===== src/rtl/sort7_ctrl.sv =====
// Sequencing controller for a 7-input combinational sorter: loads seven bytes, captures the
// sorted result and drains it as a byte stream. Define SORT7_ASC_EN for ascending drain order.
module sort7_ctrl #(
  parameter int unsigned W = 8
) (
  input  logic         clk,
  input  logic         rst_n,
  input  logic [W-1:0] in_data,
  input  logic         in_valid,
  output logic         in_ready,
  input  logic         abort,
  output logic [W-1:0] A,
  output logic [W-1:0] B,
  output logic [W-1:0] C,
  output logic [W-1:0] D,
  output logic [W-1:0] E,
  output logic [W-1:0] F,
  output logic [W-1:0] G,
  input  logic [W-1:0] Y6,
  input  logic [W-1:0] Y5,
  input  logic [W-1:0] Y4,
  input  logic [W-1:0] Y3,
  input  logic [W-1:0] Y2,
  input  logic [W-1:0] Y1,
  input  logic [W-1:0] Y0,
  output logic [W-1:0] out_data,
  output logic         out_valid,
  input  logic         out_ready,
  output logic         out_last,
  output logic         busy,
  output logic [15:0]  frame_cnt
);

  typedef enum logic [1:0] {StLoad, StSort, StDrain} state_t;

  state_t       state;
  logic [2:0]   load_idx;
  logic [2:0]   out_idx;
  logic [W-1:0] ops [7];
  logic [W-1:0] res [7];
  logic [W-1:0] ys  [7];

  assign A = ops[0];
  assign B = ops[1];
  assign C = ops[2];
  assign D = ops[3];
  assign E = ops[4];
  assign F = ops[5];
  assign G = ops[6];

  assign ys[0] = Y0;
  assign ys[1] = Y1;
  assign ys[2] = Y2;
  assign ys[3] = Y3;
  assign ys[4] = Y4;
  assign ys[5] = Y5;
  assign ys[6] = Y6;

  // Maps drain position to result slot; res[k] holds Yk.
  function automatic logic [2:0] slot(input logic [2:0] idx);
`ifdef SORT7_ASC_EN
    return idx;
`else
    return 3'd6 - idx;
`endif
  endfunction

  always_ff @(posedge clk) begin
    if (!rst_n) begin
      state     <= StLoad;
      load_idx  <= '0;
      out_idx   <= '0;
      out_data  <= '0;
      out_valid <= 1'b0;
      out_last  <= 1'b0;
      busy      <= 1'b0;
      in_ready  <= 1'b0;
      frame_cnt <= '0;
      for (int i = 0; i < 7; i++) begin
        ops[i] <= '0;
        res[i] <= '0;
      end
    end else if (abort) begin
      state     <= StLoad;
      load_idx  <= '0;
      out_idx   <= '0;
      out_valid <= 1'b0;
      out_last  <= 1'b0;
      busy      <= 1'b0;
      in_ready  <= 1'b1;
    end else begin
      unique case (state)
        StLoad: begin
          in_ready <= 1'b1;
          if (in_valid && in_ready) begin
            ops[load_idx] <= in_data;
            if (load_idx == 3'd6) begin
              load_idx <= '0;
              state    <= StSort;
              in_ready <= 1'b0;
              busy     <= 1'b1;
            end else begin
              load_idx <= load_idx + 3'd1;
            end
          end
        end
        StSort: begin
          for (int i = 0; i < 7; i++) res[i] <= ys[i];
          out_data  <= ys[slot(3'd0)];
          out_valid <= 1'b1;
          out_last  <= 1'b0;
          out_idx   <= '0;
          state     <= StDrain;
        end
        StDrain: begin
          if (out_valid && out_ready) begin
            if (out_idx == 3'd6) begin
              state     <= StLoad;
              out_idx   <= '0;
              out_valid <= 1'b0;
              out_last  <= 1'b0;
              busy      <= 1'b0;
              in_ready  <= 1'b1;
              frame_cnt <= frame_cnt + 16'd1;
            end else begin
              out_idx  <= out_idx + 3'd1;
              out_data <= res[slot(out_idx + 3'd1)];
              out_last <= (out_idx == 3'd5);
            end
          end
        end
        default: state <= StLoad;
      endcase
    end
  end

endmodule


===== config.mk =====
export PLATFORM = asap7
export DESIGN_NAME = sort7_ctrl
export DESIGN_NICKNAME = d
export VERILOG_FILES = /design/src/rtl/sort7_ctrl.sv
export SDC_FILE = /design/constraint.sdc
export NUM_CORES = 1
export LEC_CHECK = 0
export ABC_AREA = 0
export BUFFER_PORTS_ARGS = -buffer_cell BUFx2_ASAP7_75t_R
export CAP_MARGIN = 20
export CORE_ASPECT_RATIO = 0.7
export CORE_MARGIN = 1.2
export CORE_UTILIZATION = 25
export CORNER = WC
export CTS_CLUSTER_DIAMETER = 5
export DETAILED_ROUTE_END_ITERATION = 7
export PLACE_DENSITY = 0.52
export SLEW_MARGIN = 25
export SYNTH_ARGS = -nofsm -noshare
export SYNTH_HDL_FRONTEND = slang
export SYNTH_SLANG_ARGS = --single-unit

===== constraint.sdc =====
# times in ps, capacitances in fF
create_clock -name clk -period 1247 [get_ports clk]
set_input_delay 124.7 -clock clk [delete_from_list [all_inputs] [get_ports clk]]
set_output_delay 124.7 -clock clk [all_outputs]
set_load 3 [all_outputs]

# After elaboration in Yosys (flattened, before gate mapping)
# Memory sizes are Yosys's and may differ from the RTL's.
# Cells that the tools add are included.
[op_classes] n_addsub=4 eq_ne=12 n_mux=47 n_bitwise=9 reduce_logical=16
[op_table] op="$mux W8" n=10
[op_table] op="$mux W1" n=22
[op_table] op="$add A16 B1 Y16 const B" n=1
[op_table] op="$pmux W8 S2" n=1
[op_table] op="$mux W3" n=4
[op_table] op="$reduce_and A4 Y1" n=3
[op_table] op="$ne A2 B2 Y1 const B" n=5
[op_table] op="$eq A3 B3 Y1 const B" n=3
[op_table] op="$mux W2" n=4
[op_table] op="$pmux W1 S2" n=4
[op_table] op="$reduce_or A8 Y1" n=1
[op_table] op="$or A1 B1 Y1" n=7
[op_table] op="$add A3 B1 Y3 const B" n=2
[op_table] op="$ne A3 B3 Y1 const B" n=2
[op_table] op="$pmux W2 S3" n=1
[op_table] op="$pmux W3 S2" n=1
[op_table] op="$reduce_and A3 Y1" n=2
[op_table] op="$reduce_and A5 Y1" n=1
[op_table] op="$reduce_and A2 Y1" n=2
[op_table] op="$reduce_bool A2 Y1" n=2
[op_table] op="$reduce_bool A3 Y1" n=1
[op_table] op="$sub A3 B3 Y3 const A" n=1
[op_table] op="$eq A2 B1 Y1 const B" n=1
[op_table] op="$eq A2 B2 Y1 const B" n=1
[op_table] op="other kinds (4)" n=6
[totals] register_bits=36 mem_bits_rw=112 inputBits=69 output_inout_bits=84 wordCells=99 n_memories=2
[memory_table] memory="ops" words=7 width=8 read_ports=7 rd_ports_with_merged_regs=0 wr=7 line_no="39" source="logic [W-1:0] ops [7];"
[memory_table] memory="res" words=7 width=8 read_ports=1 rd_ports_with_merged_regs=0 wr=7 line_no="40" source="logic [W-1:0] res [7];"

# Logic depth before layout (Yosys ltp)
# Gate-level depths: netlist (run 1).
[logic_depth] ltp_word=8 ltp_mapped=9 ltp_nobuf=5

# Worst setup path before layout (run 1)
# No wires, ideal clock.
[synth_path] kind="register to register" start="reg state[0]" end="reg out_data[3]" setup_time_ps=7.9 arrival_ps=437.4 t_required_ps=1239.1 path_slack_ps=801.7 stages_incl_launch_ff=9 n_path_buf=3 synth_period_minus_slack_ps=445.3 path_cell_list="DFFHQNx1 INVx3 OR4x1 AO221x1 BUFx6f BUFx12f AO21x1 OA211x2 BUFx6f"
[synth_via] elab_chain_cells=3 elab_cells_between_ends=7 cone_classes="eq/ne (4); mux (1); reduce/logical (2)"
[synth_rtl] element="start: declaration" line_no="36" source="state_t state;"
[synth_rtl] element="start signal: assignment" line_no="70" source="state <= StLoad;"
[synth_rtl] element="start signal: assignment" line_no="84" source="state <= StLoad;"
[synth_rtl] element="start signal: assignment" line_no="99" source="state <= StSort;"
[synth_rtl] element="$eq A2 B2 Y1 or $eq A2 B1 Y1 (tied branches)" line_no="92" source="unique case (state)"
[synth_rtl] element="$ne A2 B2 Y1 (no source line) or $reduce_bool A2 Y1 (tied branches)"
[synth_rtl] element="$reduce_and A4 Y1 (no source line)"
[synth_rtl] element="end signal: assignment" line_no="109" source="out_data <= ys[slot(3'd0)];"
[synth_rtl] element="end signal: assignment" line_no="127" source="out_data <= res[slot(out_idx + 3'd1)];"
[synth_rtl] element="end: declaration" line_no="26" source="output logic [W-1:0] out_data,"
# Several ways; a longest one is shown, not always the timed one.
# A chain may end at the register's enable or synchronous reset.

==> flow_summary.json, run 1 <==
{
  "status": "finished, final reports clean",
  "grt_use_total": 0.0613,
  "postCtsSetupRepairBufs": 0,
  "syn-num-nets": 896,
  "tritoncts": "built",
  "critical-path-slowest-cell": "OR3x1",
  "grt_max_degree": 69,
  "ff2ff_setup_slack_ps": 641,
  "worstMarginPinSlew_ps": 227,
  "critical_path.startpoint_type": "input pin",
  "worstHoldStart": "Y0[3]",
  "clk_latency_ps": 122,
  "grt-ovfl-total": 0,
  "clock-skew-final_ps": 17.4,
  "dp_slack_ps": 485,
  "share_comb_of_total_power": 0.040,
  "power_per_cell_area_mw_per_mm2": 2310,
  "routabilityCongestion": 0.529,
  "design.die.area_um2": 501,
  "max-clock-path-buffers": 2,
  "rr_startpoint": "state[0]",
  "final_hpwl_from_detailed_placement_mm": 1.86,
  "maxCapViolCount": 0,
  "worst_path_largest_cell_delay_ps": 133,
  "antenna-diode-count": 0,
  "p_switching_uw": 64.8,
  "postCtsHoldBufs": 0,
  "drtIter0Drc": 136,
  "cts_root_buffer": "BUFx8",
  "clock.fmax_mhz": 1530,
  "cts_buffers": 17,
  "worst_slew_margin_rel": 0.289,
  "io_buffer_count": 152,
  "die-height_um": 19.1,
  "hold_viol": 0,
  "drc_violations_left": 0,
  "detail-route-antenna-nets": 0,
  "hold_ws_ps": 39.1,
  "drive_gt1_frac": 0.296,
  "cpLargestDelayFamily": "buffers and inverters",
  "core_region_area_um2": 391,
  "setup_violations": 0,
  "timing_worst_setup_path_type": "in2reg",
  "worstPathCellList": "BUFx4, INVx2, OR3x1, BUFx2, BUFx10, BUFx6f, BUFx6f, AND3x1, AO21x1",
  "crit_path_end_kind": "flip-flop",
  "worstSetupStartpoint": "rst_n",
  "worst_hold_path_type": "in2reg",
  "worstPathArrival_ps": 749,
  "totalNegativeSetupSlack_ps": 0,
  "worst-endpoint-required_ps": 1343,
  "average_wire_per_standard_cell_um": 2.36,
  "detail_route.first_pass.iterations": 4,
  "seq_area_frac_synth": 0.434,
  "vias": 7335,
  "yosysWarningCount": 2,
  "critPathMostFrequentCell": "BUFx6f",
  "die_w_um": 26.2,
  "cts_num_sinks": 148,
  "post-route-worst-setup-slack_ps": 593,
  "grt_pass1_vias": 6753,
  "nFillCells": 1815,
  "pwr-share-seq": 0.409,
  "clk_pin_slew_ps": 21,
  "power_report.internal_total_uw": 209,
  "final_design_area_no_fill_um2": 119,
  "num_rows": 61,
  "place_area_um2": 110,
  "cts-htree-levels": 4,
  "avg_cell_area_syn_um2": 0.120,
  "synth.cell_area_um2": 99.5,
  "drt_wl_total_mm": 2.55,
  "detail_route.vias_per_cell": 6.79,
  "fin_crit_ps": 654,
  "p_leak_nw": 1730,
  "rsz0062_at_grt": "false",
  "timing.critical_path.fanout_max": 68,
  "synth.ff_latch_count": 148,
  "timing.final.crit_share": 0.524,
  "synthToLayoutAreaGrowth_pct": 20.0,
  "design.final.nets": 1014,
  "io_pins": 153,
  "clock_power_share": 0.551,
  "wire_length_of_the_first_global_routing_pass_mm": 3.81,
  "combined_buffer_and_inverter_count_along_the_critical_path": 6,
  "netSwitchingFraction": 0.235,
  "ctsResizeCount": 0,
  "floorplan.initialDensity": 0.254,
  "synth_cells": 827,
  "timing.final.max_slew_violations": 0,
  "ys_types": 29,
  "ir_worst_vdd_mv": 0.981
}
[cells by family after synthesis]
family / share of synthesized area
simple gates: 0.235
buf+inv: 0.121
compound gates: 0.198
flops: 0.434
xor+xnor: 0.0113
[per-stage QoR]
step	instances	utilization	total power, mW
global placement	1043	0.280	0.127
global route	1080	0.305	0.282
floorplan	827	-	0.122
CTS	1080	0.305	0.277
finish	1080	0.305	0.275
detailed placement	1048	0.281	0.127
[placed cells by master (no fill, tap or decap), types with 16 or more instances in the layout]
cell	n
BUFx16f	16
NAND2x1	42
AO21x1	92
OAI21x1	49
AND2x2	31
BUFx2	154
INVx1	158
OR3x1	53
AND3x1	82
DFFHQNx1	147
OA211x2	31
[worst reg2reg max path, stage delays in order, from the launching register on]
cell and delay (ps):
DFFHQNx1 119, INVx3 37, NAND2x1 50, OR3x1 114, BUFx2 64, BUFx10 38
BUFx6f 41, BUFx6f 37, AND3x1 45, AO21x1 26
[cells in the mapped netlist]
master	count	area, um2
NOR2x2	1	0.146
AND2x2	31	2.71
AO221x1	2	0.292
NAND3x1	1	0.160
AOI211x1	1	0.175
AND3x1	82	7.17
OA21x2	12	1.22
OR2x2	5	0.437
AND5x2	1	0.292
INVx3	1	0.0729
OR3x1	53	4.64
NOR2x1	13	1.14
OR4x1	11	1.12
BUFx3	1	0.0875
AND4x1	13	1.33
AO32x1	1	0.117
BUFx2	56	4.08
OAI21x1	49	5.72
BUFx12f	1	0.262
AOI221x1	1	0.204
DFFHQNx1	148	43.2
INVx1	159	6.95
AOI21x1	3	0.350
AO21x1	92	8.05
OR5x1	5	0.583
NAND2x1	42	3.67
OA211x2	31	3.62
XNOR2x2	7	1.12
BUFx6f	4	0.583
[power groups by stage]
| stage | Clock [mW] | Sequential (mW) | Combinational (mW) |
|---|---|---|---|
| 6_report | 0.152 | 0.113 | 0.0110 |
| 3_5_place_dp | 0 | 0.116 | 0.0111 |
| 5_1_grt | 0.158 | 0.112 | 0.0116 |
| 4_1_cts | 0.154 | 0.113 | 0.0112 |
| 3_3_place_gp | 0 | 0.116 | 0.0112 |
| 2_1_floorplan | 0 | 0.116 | 0.00624 |
[layer usage]
layer | global-route usage | vias up | wire length (um)
M6 | 0 | 0 | 0
M5 | 0.0230 | 0 | 133
M3 | 0.103 | 379 | 1050
M1 | - | 2940 | -
M2 | 0.149 | 3896 | 1160
M4 | 0.0277 | 120 | 200
M7 | 0 | - | 0
[sequential cells by signal, indices dropped and copies added (netlist names), 2 cells and up]
| signal | count |
|---|---|
| ops | 56 |
| res | 56 |
| frame_cnt | 16 |
| out_data | 8 |
| load_idx | 3 |
| out_idx | 3 |
| state | 2 |
[area by class of cell]
cell class	instances	area, um2	share of cell area
Inverter	160	7.04	0.0590
Clock inverter	12	2.84	0.0238
Timing Repair Buffer	161	12.1	0.101
Tap cell	122	3.56	0.0298
Sequential cell	148	43.2	0.362
Multi-Input combinational cell	457	44.3	0.371
Clock buffer	20	6.39	0.0535
[worst paths after layout]
| check | to | depth (start not counted) |
|---|---|---|
| max | res[3][0] | 9 |
| min reg2reg | out_valid | 1 |
| max reg2reg | res[3][0] | 9 |
| min | res[0][3] | 2 |
Power figures use the tool's default switching activity.
==> inputs of run 2 (changes only) <==
--- a/config.mk
+++ b/config.mk
@@ -5,7 +5,7 @@
 export SDC_FILE = /design/constraint.sdc
 export NUM_CORES = 1
 export LEC_CHECK = 0
-export ABC_AREA = 0
+export ABC_AREA = 1
 export BUFFER_PORTS_ARGS = -buffer_cell BUFx2_ASAP7_75t_R
 export CAP_MARGIN = 20
 export CORE_ASPECT_RATIO = 0.7
@@ -14,7 +14,7 @@
 export CORNER = WC
 export CTS_CLUSTER_DIAMETER = 5
 export DETAILED_ROUTE_END_ITERATION = 7
-export PLACE_DENSITY = 0.52
+export PLACE_DENSITY = 0.54
 export SLEW_MARGIN = 25
 export SYNTH_ARGS = -nofsm -noshare
 export SYNTH_HDL_FRONTEND = slang
==> constraint.sdc (replaced) <==
# times in ps, capacitances in fF
create_clock -name clk -period 540 [get_ports clk]
set_input_delay 54 -clock clk [delete_from_list [all_inputs] [get_ports clk]]
set_output_delay 54 -clock clk [all_outputs]
set_load 3 [all_outputs]
==> run 2 against run 1 <==
Against the previous run: area after synthesis grew 4.1%; final cell count increased by 3.1%; flip-flop and latch count is the same; utilization is 0.43 points higher; sequential power is 130% higher; global-route usage is 0.17 points lower; sequential share of layout area decreased by 1.8 points; final area rose by 5.2%; clock power up 140%; synthesized cell count shrank 2.1%; critical path type is now reg2reg.
==> flow_summary.json, run 2 <==
{
  "status": "finished, final reports clean",
  "timing.final.max_slew_violations": 0,
  "tritoncts": "built",
  "synth_simple_gate_area_frac": 0.114,
  "power_per_cell_area_mw_per_mm2": 5240,
  "routed-wl-m3_mm": 1.09,
  "vias": 7602,
  "netlist.area_leader.share": 0.417,
  "synth_fa_ha_area_frac": 0,
  "yosysWarningCount": 2,
  "synth.cell_area_um2": 104,
  "cpLargestDelayFamily": "simple AND/OR/NAND/NOR gates",
  "timing.final.crit_share": 0.852,
  "worst_hold_path_type": "in2reg",
  "post-route-worst-setup-slack_ps": 80.2,
  "dominantRegCellSynth": "DFFHQNx1",
  "dp_slack_ps": 83.0,
  "worst_path_largest_cell_delay_ps": 96,
  "drt_wl_total_mm": 2.57,
  "cts-htree-levels": 4,
  "postCtsSetupRepairBufs": 0,
  "worstPathArrival_ps": 543,
  "share_of_synthesized_registers_carrying_an_async_set_or_reset": 0,
  "combined_buffer_and_inverter_count_along_the_critical_path": 0,
  "core_region_area_um2": 406,
  "clock.fmax_mhz": 2170,
  "final_hpwl_from_detailed_placement_mm": 1.95,
  "layout_commonest_cell": "BUFx2",
  "worst-endpoint-required_ps": 623,
  "main_combinational_cell_family_by_area_after_synthesis": "compound AO/OA/AOI/OAI gates",
  "yosys-top-cells-count": "167 x INVx1, 148 x DFFHQNx1, 87 x BUFx2",
  "worstMarginPinSlew_ps": 209,
  "grt-ovfl-total": 0,
  "top_library_cells_by_usage_in_the_layout_fill_and_taps_aside": "239 x BUFx2, 167 x INVx1, 148 x DFFHQNx1",
  "m4_length_um": 171,
  "ys_types": 33,
  "worstPathCellList": "AND2x2, NAND3x2, NOR2x2, AND2x4, AO21x1, OAI21x1",
  "grt_max_degree": 58,
  "timing_worst_setup_path_type": "reg2reg",
  "drive_gt1_frac": 0.336,
  "post_synth_main_area_contributors": "DFFHQNx1 42%, INVx1 7.1%, OAI21x1 6.5%",
  "die-height_um": 19.4,
  "setup_violations": 0,
  "crit_path_end_kind": "flip-flop",
  "cts_num_sinks": 148,
  "routabilityCongestion": 0.530,
  "p_leak_nw": 1670,
  "synth_largest_area_cell": "DFFHQNx1",
  "grt_pass1_vias": 6914,
  "critical-path-slowest-cell": "DFFHQNx1",
  "wire_length_of_the_first_global_routing_pass_mm": 3.86,
  "io_pins": 153,
  "wirelength_m2_mm": 1.15,
  "rsz0062_at_grt": "false",
  "cts_buffers": 17,
  "timing.critical_path.fanout_max": 13,
  "cts_root_buffer": "BUFx8",
  "largest_regs": "ops: 56 flops, res: 56 flops, frame_cnt: 16 flops",
  "synthToLayoutAreaGrowth_pct": 21.2,
  "drtIter0Drc": 152,
  "maxCapViolCount": 0,
  "avg_cell_area_syn_um2": 0.128,
  "design.die.area_um2": 519,
  "syn-num-nets": 879,
  "post_synth_xor_area_fraction": 0.00465,
  "postCtsHoldBufs": 71,
  "synth_compound_gate_area_share": 0.311,
  "floorplan.initialDensity": 0.255,
  "detail_route.first_pass.iterations": 4,
  "seq_area_frac_synth": 0.417,
  "max-clock-path-buffers": 2,
  "clock-skew-final_ps": 8.68,
  "synth.ff_latch_count": 148,
  "synth_cells": 810,
  "ctsResizeCount": 0,
  "worst_slew_margin_rel": 0.347,
  "fin_crit_ps": 460,
  "detail-route-antenna-nets": 0,
  "clk_pin_slew_ps": 20,
  "synth.most_common_cell": "INVx1",
  "die_w_um": 26.7,
  "num_rows": 62,
  "totalNegativeSetupSlack_ps": 0,
  "average_wire_per_standard_cell_um": 2.31,
  "ir_worst_vdd_mv": 2.45,
  "drc_violations_left": 0,
  "io_buffer_count": 152,
  "clk_latency_ps": 113,
  "critical_path.startpoint_type": "flip-flop",
  "grt_use_total": 0.0596,
  "detail_route.vias_per_cell": 6.82,
  "antenna-diode-count": 0,
  "design.final.nets": 1046,
  "hold_viol": 0
}
-- run 2: cell types whose count changed in the layout (fill, tap and decap cells not counted), sizes merged, moves of 41 or more --
cell,delta
BUF,+90
AND3,-73
AO32,+55
AO21,-53
OR3,-52
AOI21,+41
-- run 2: per-layer routing --
layer,global-route usage,up-vias,part of all wire
M4,0.0191,140,0.067
M6,0,2,0
M3,0.101,371,0.42
M1,-,2975,-
M5,0.0257,2,0.062
M7,0,-,0
M2,0.148,4112,0.45
-- run 2: power breakdown --
group | total (mW) | internal [mW] | switching (mW)
combinational | 0.0358 | 0.0153 | 0.0194
clock | 0.363 | 0.245 | 0.118
sequential | 0.260 | 0.258 | 0.000770
total | 0.658 | 0.519 | 0.138
-- run 2: worst paths after layout --
kind,slack (ps),endpoint,start,depth (start not counted)
setup / recovery,80,ops[5][7],state[0],6
hold reg to reg,77,ops[1][5],ops[1][5],1
hold / removal,5,res[5][5],Y5[5],3
setup reg to reg,80,ops[5][7],state[0],6
-- run 2: logic make-up (layout without fill, tap and decap cells) --
group           after synthesis  in the layout
buf+inv                     272            452
compound gates              271            271
flops                       148            148
simple gates                116            116
xor+xnor                      3              3
-- run 2: stage by stage --
step | util | cells | instance area, um2 | hold slack [ps] | power (mW)
after floorplan | - | 810 | 104 | 66.8 | 0.285
after global placement | 0.274 | 999 | 111 | 77.8 | 0.295
after detailed placement | 0.274 | 1001 | 111 | 77.3 | 0.296
after CTS | 0.308 | 1104 | 125 | 0.0553 | 0.663
after global routing | 0.309 | 1114 | 126 | 0.439 | 0.674
final | 0.309 | 1114 | 126 | 4.55 | 0.658
-- run 2: layout make-up --
class | instances | area (um2)
fillers | 1871 | 280
multi-input cells | 390 | 44.5
flip-flops and latches | 148 | 43.2
repair buffers | 245 | 18.1
inverters | 175 | 7.93
clock buffers | 26 | 7.73
well taps | 124 | 3.62
clock inverters | 6 | 0.525
-- run 2: worst register-to-register path: stages, from the launching register on --
cell and delay (ps):
DFFHQNx1 96, AND2x2 51, NAND3x2 38, NOR2x2 68
AND2x4 70, AO21x1 78, OAI21x1 31
==> inputs of run 3 (changes only) <==
--- a/config.mk
+++ b/config.mk
@@ -5,7 +5,6 @@
 export SDC_FILE = /design/constraint.sdc
 export NUM_CORES = 1
 export LEC_CHECK = 0
-export ABC_AREA = 1
 export BUFFER_PORTS_ARGS = -buffer_cell BUFx2_ASAP7_75t_R
 export CAP_MARGIN = 20
 export CORE_ASPECT_RATIO = 0.7
@@ -14,6 +13,7 @@
 export CORNER = WC
 export CTS_CLUSTER_DIAMETER = 5
 export DETAILED_ROUTE_END_ITERATION = 7
+export MAX_ROUTING_LAYER = M5
 export PLACE_DENSITY = 0.54
 export SLEW_MARGIN = 25
 export SYNTH_ARGS = -nofsm -noshare
==> run 3 against run 2 <==
Against the previous run: global-route usage increased by 2.1 points; clock power decreased by 17%; largest power group unchanged; largest cell class unchanged; sequential share of layout area increased by 0.14 points; critical endpoint is now out_data[2].
==> flow_summary.json, run 3 (synthesized netlist as in run 1, its figures left out) <==
{
  "worst_hold_path_type": "in2reg",
  "setup_violations": 0,
  "clock.fmax_mhz": 2090,
  "totalNegativeSetupSlack_ps": 0,
  "power_report.internal_total_uw": 466,
  "critical-path-slowest-cell": "AO221x1",
  "maxCapViolCount": 0,
  "p_switching_uw": 130,
  "worst_slew_margin_rel": 0.306,
  "drt_wl_total_mm": 2.55,
  "crit_path_end_kind": "flip-flop",
  "largest_regs": "ops: 56 flops, res: 56 flops, frame_cnt: 16 flops",
  "io_buffer_count": 152,
  "clk_pin_slew_ps": 19,
  "cts_buffers": 17,
  "io_pins": 153,
  "grt_use_total": 0.0807,
  "timing.final.crit_share": 0.885,
  "drc_violations_left": 0,
  "nFillCells": 1833,
  "worstPathArrival_ps": 579,
  "fin_crit_ps": 478,
  "routabilityCongestion": 0.565,
  "design.die.area_um2": 501,
  "share_comb_of_total_power": 0.058,
  "die_w_um": 26.2,
  "worst_path_largest_cell_delay_ps": 123,
  "clk_latency_ps": 116,
  "timing_worst_setup_path_type": "reg2reg",
  "clock-skew-final_ps": 9.05,
  "cts-htree-levels": 4,
  "final_hpwl_from_detailed_placement_mm": 1.83,
  "hold_viol": 0,
  "floorplan.initialDensity": 0.254,
  "finish.utilization": 0.320,
  "cts_num_sinks": 148,
  "core_region_area_um2": 391,
  "critical_path_cell_count": 5,
  "max-clock-path-buffers": 2,
  "average_wire_per_standard_cell_um": 2.14,
  "top_library_cells_by_usage_in_the_layout_fill_and_taps_aside": "273 x BUFx2, 158 x INVx1, 147 x DFFHQNx1",
  "timing.final.max_slew_violations": 0,
  "cpLargestDelayFamily": "compound AO/OA/AOI/OAI gates",
  "critical_path.startpoint_type": "flip-flop",
  "layout_commonest_cell": "BUFx2",
  "grt-ovfl-total": 0,
  "vias": 7865,
  "clock_power_share": 0.508,
  "detail_route.vias_per_cell": 6.59,
  "ctsResizeCount": 0,
  "p_leak_nw": 1810,
  "combined_buffer_and_inverter_count_along_the_critical_path": 1,
  "drive_gt1_frac": 0.371,
  "worstMarginPinSlew_ps": 222,
  "design.final.nets": 1130,
  "tritoncts": "built",
  "grt_pass1_vias": 7366,
  "holdPathStages": 3,
  "timing.critical_path.fanout_max": 16,
  "ir_worst_vdd_mv": 1.98,
  "pwr-share-seq": 0.435,
  "die-height_um": 19.1,
  "detail-route-antenna-nets": 0,
  "drtIter0Drc": 205,
  "rsz0062_at_grt": "false",
  "total_power_after_layout_uw": 598,
  "ff2ff_path_depth": 5,
  "status": "finished, final reports clean",
  "synthToLayoutAreaGrowth_pct": 25.8,
  "wire_length_of_the_first_global_routing_pass_mm": 3.93,
  "num_rows": 61,
  "detail_route.first_pass.iterations": 4,
  "grt_max_degree": 57,
  "netSwitchingFraction": 0.218,
  "worst-endpoint-required_ps": 641,
  "power_per_cell_area_mw_per_mm2": 4780,
  "antenna-diode-count": 0,
  "cts_root_buffer": "BUFx8",
  "worstPathCellList": "INVx3, OR4x1, AO221x1, AO21x1, OA211x2"
}
run 3: changes by cell type in the layout (fill, tap and decap cells not counted), sizes merged, moves of 40 or more:
cell | before | now
AO21 | 39 | 92
OAI22 | 40 | 0
AOI21 | 44 | 3
OR3 | 1 | 53
AO32 | 56 | 1
AND3 | 9 | 82
run 3: stage by stage:
step	cell area (um2)	std cells	hold WS, ps	worst slack, ps
after floorplan	99.5	827	66.7	94.7
after global placement	110	1053	87.4	83.5
after detailed placement	110	1053	86.6	73.3
after CTS	125	1194	2.08	63.2
after global routing	125	1194	1.52	48.9
final	125	1194	5.37	62.1
run 3: power groups by stage:
stage	clock (mW)	combinational [mW]	sequential, mW
6_report	0.303	0.0346	0.260
5_1_grt	0.318	0.0365	0.259
4_1_cts	0.308	0.0349	0.260
3_5_place_dp	0	0.0244	0.267
3_3_place_gp	0	0.0245	0.267
2_1_floorplan	0	0.0130	0.267
run 3: repair_timing:
action,in CTS,in global routing
hold buffers,111,0
setup buffers,0,0
hold endpoints to repair,69,0
run 3: routing by layer:
layer	wire length [um]	track usage
M6	0	-
M5	133	0.0224
M2	1180	0.151
M4	151	0.0244
M3	1090	0.107
M7	0	-
run 3: final cells by class:
type	instances	area, um2	share of cell area
clock inverters	7	0.569	0.00454
clock buffers	23	6.09	0.0487
well taps	122	3.56	0.0284
inverters	160	7.04	0.0563
repair buffers	277	20.4	0.163
multi-input cells	457	44.3	0.354
flip-flops and latches	148	43.2	0.345
run 3: path summary, 6_finish.rpt:
| check | start | endpoint | slack, ps |
|---|---|---|---|
| min | Y6[1] | res[6][1] | 5 |
| max reg2reg | state[0] | out_data[2] | 62 |
| min reg2reg | out_valid | out_valid | 87 |
| max | state[0] | out_data[2] | 62 |
run 3: worst reg2reg max path, stage by stage, from the launching register on:
cell,delay [ps]
DFFHQNx1,114
INVx3,35
OR4x1,84
AO221x1,123
AO21x1,61
OA211x2,48
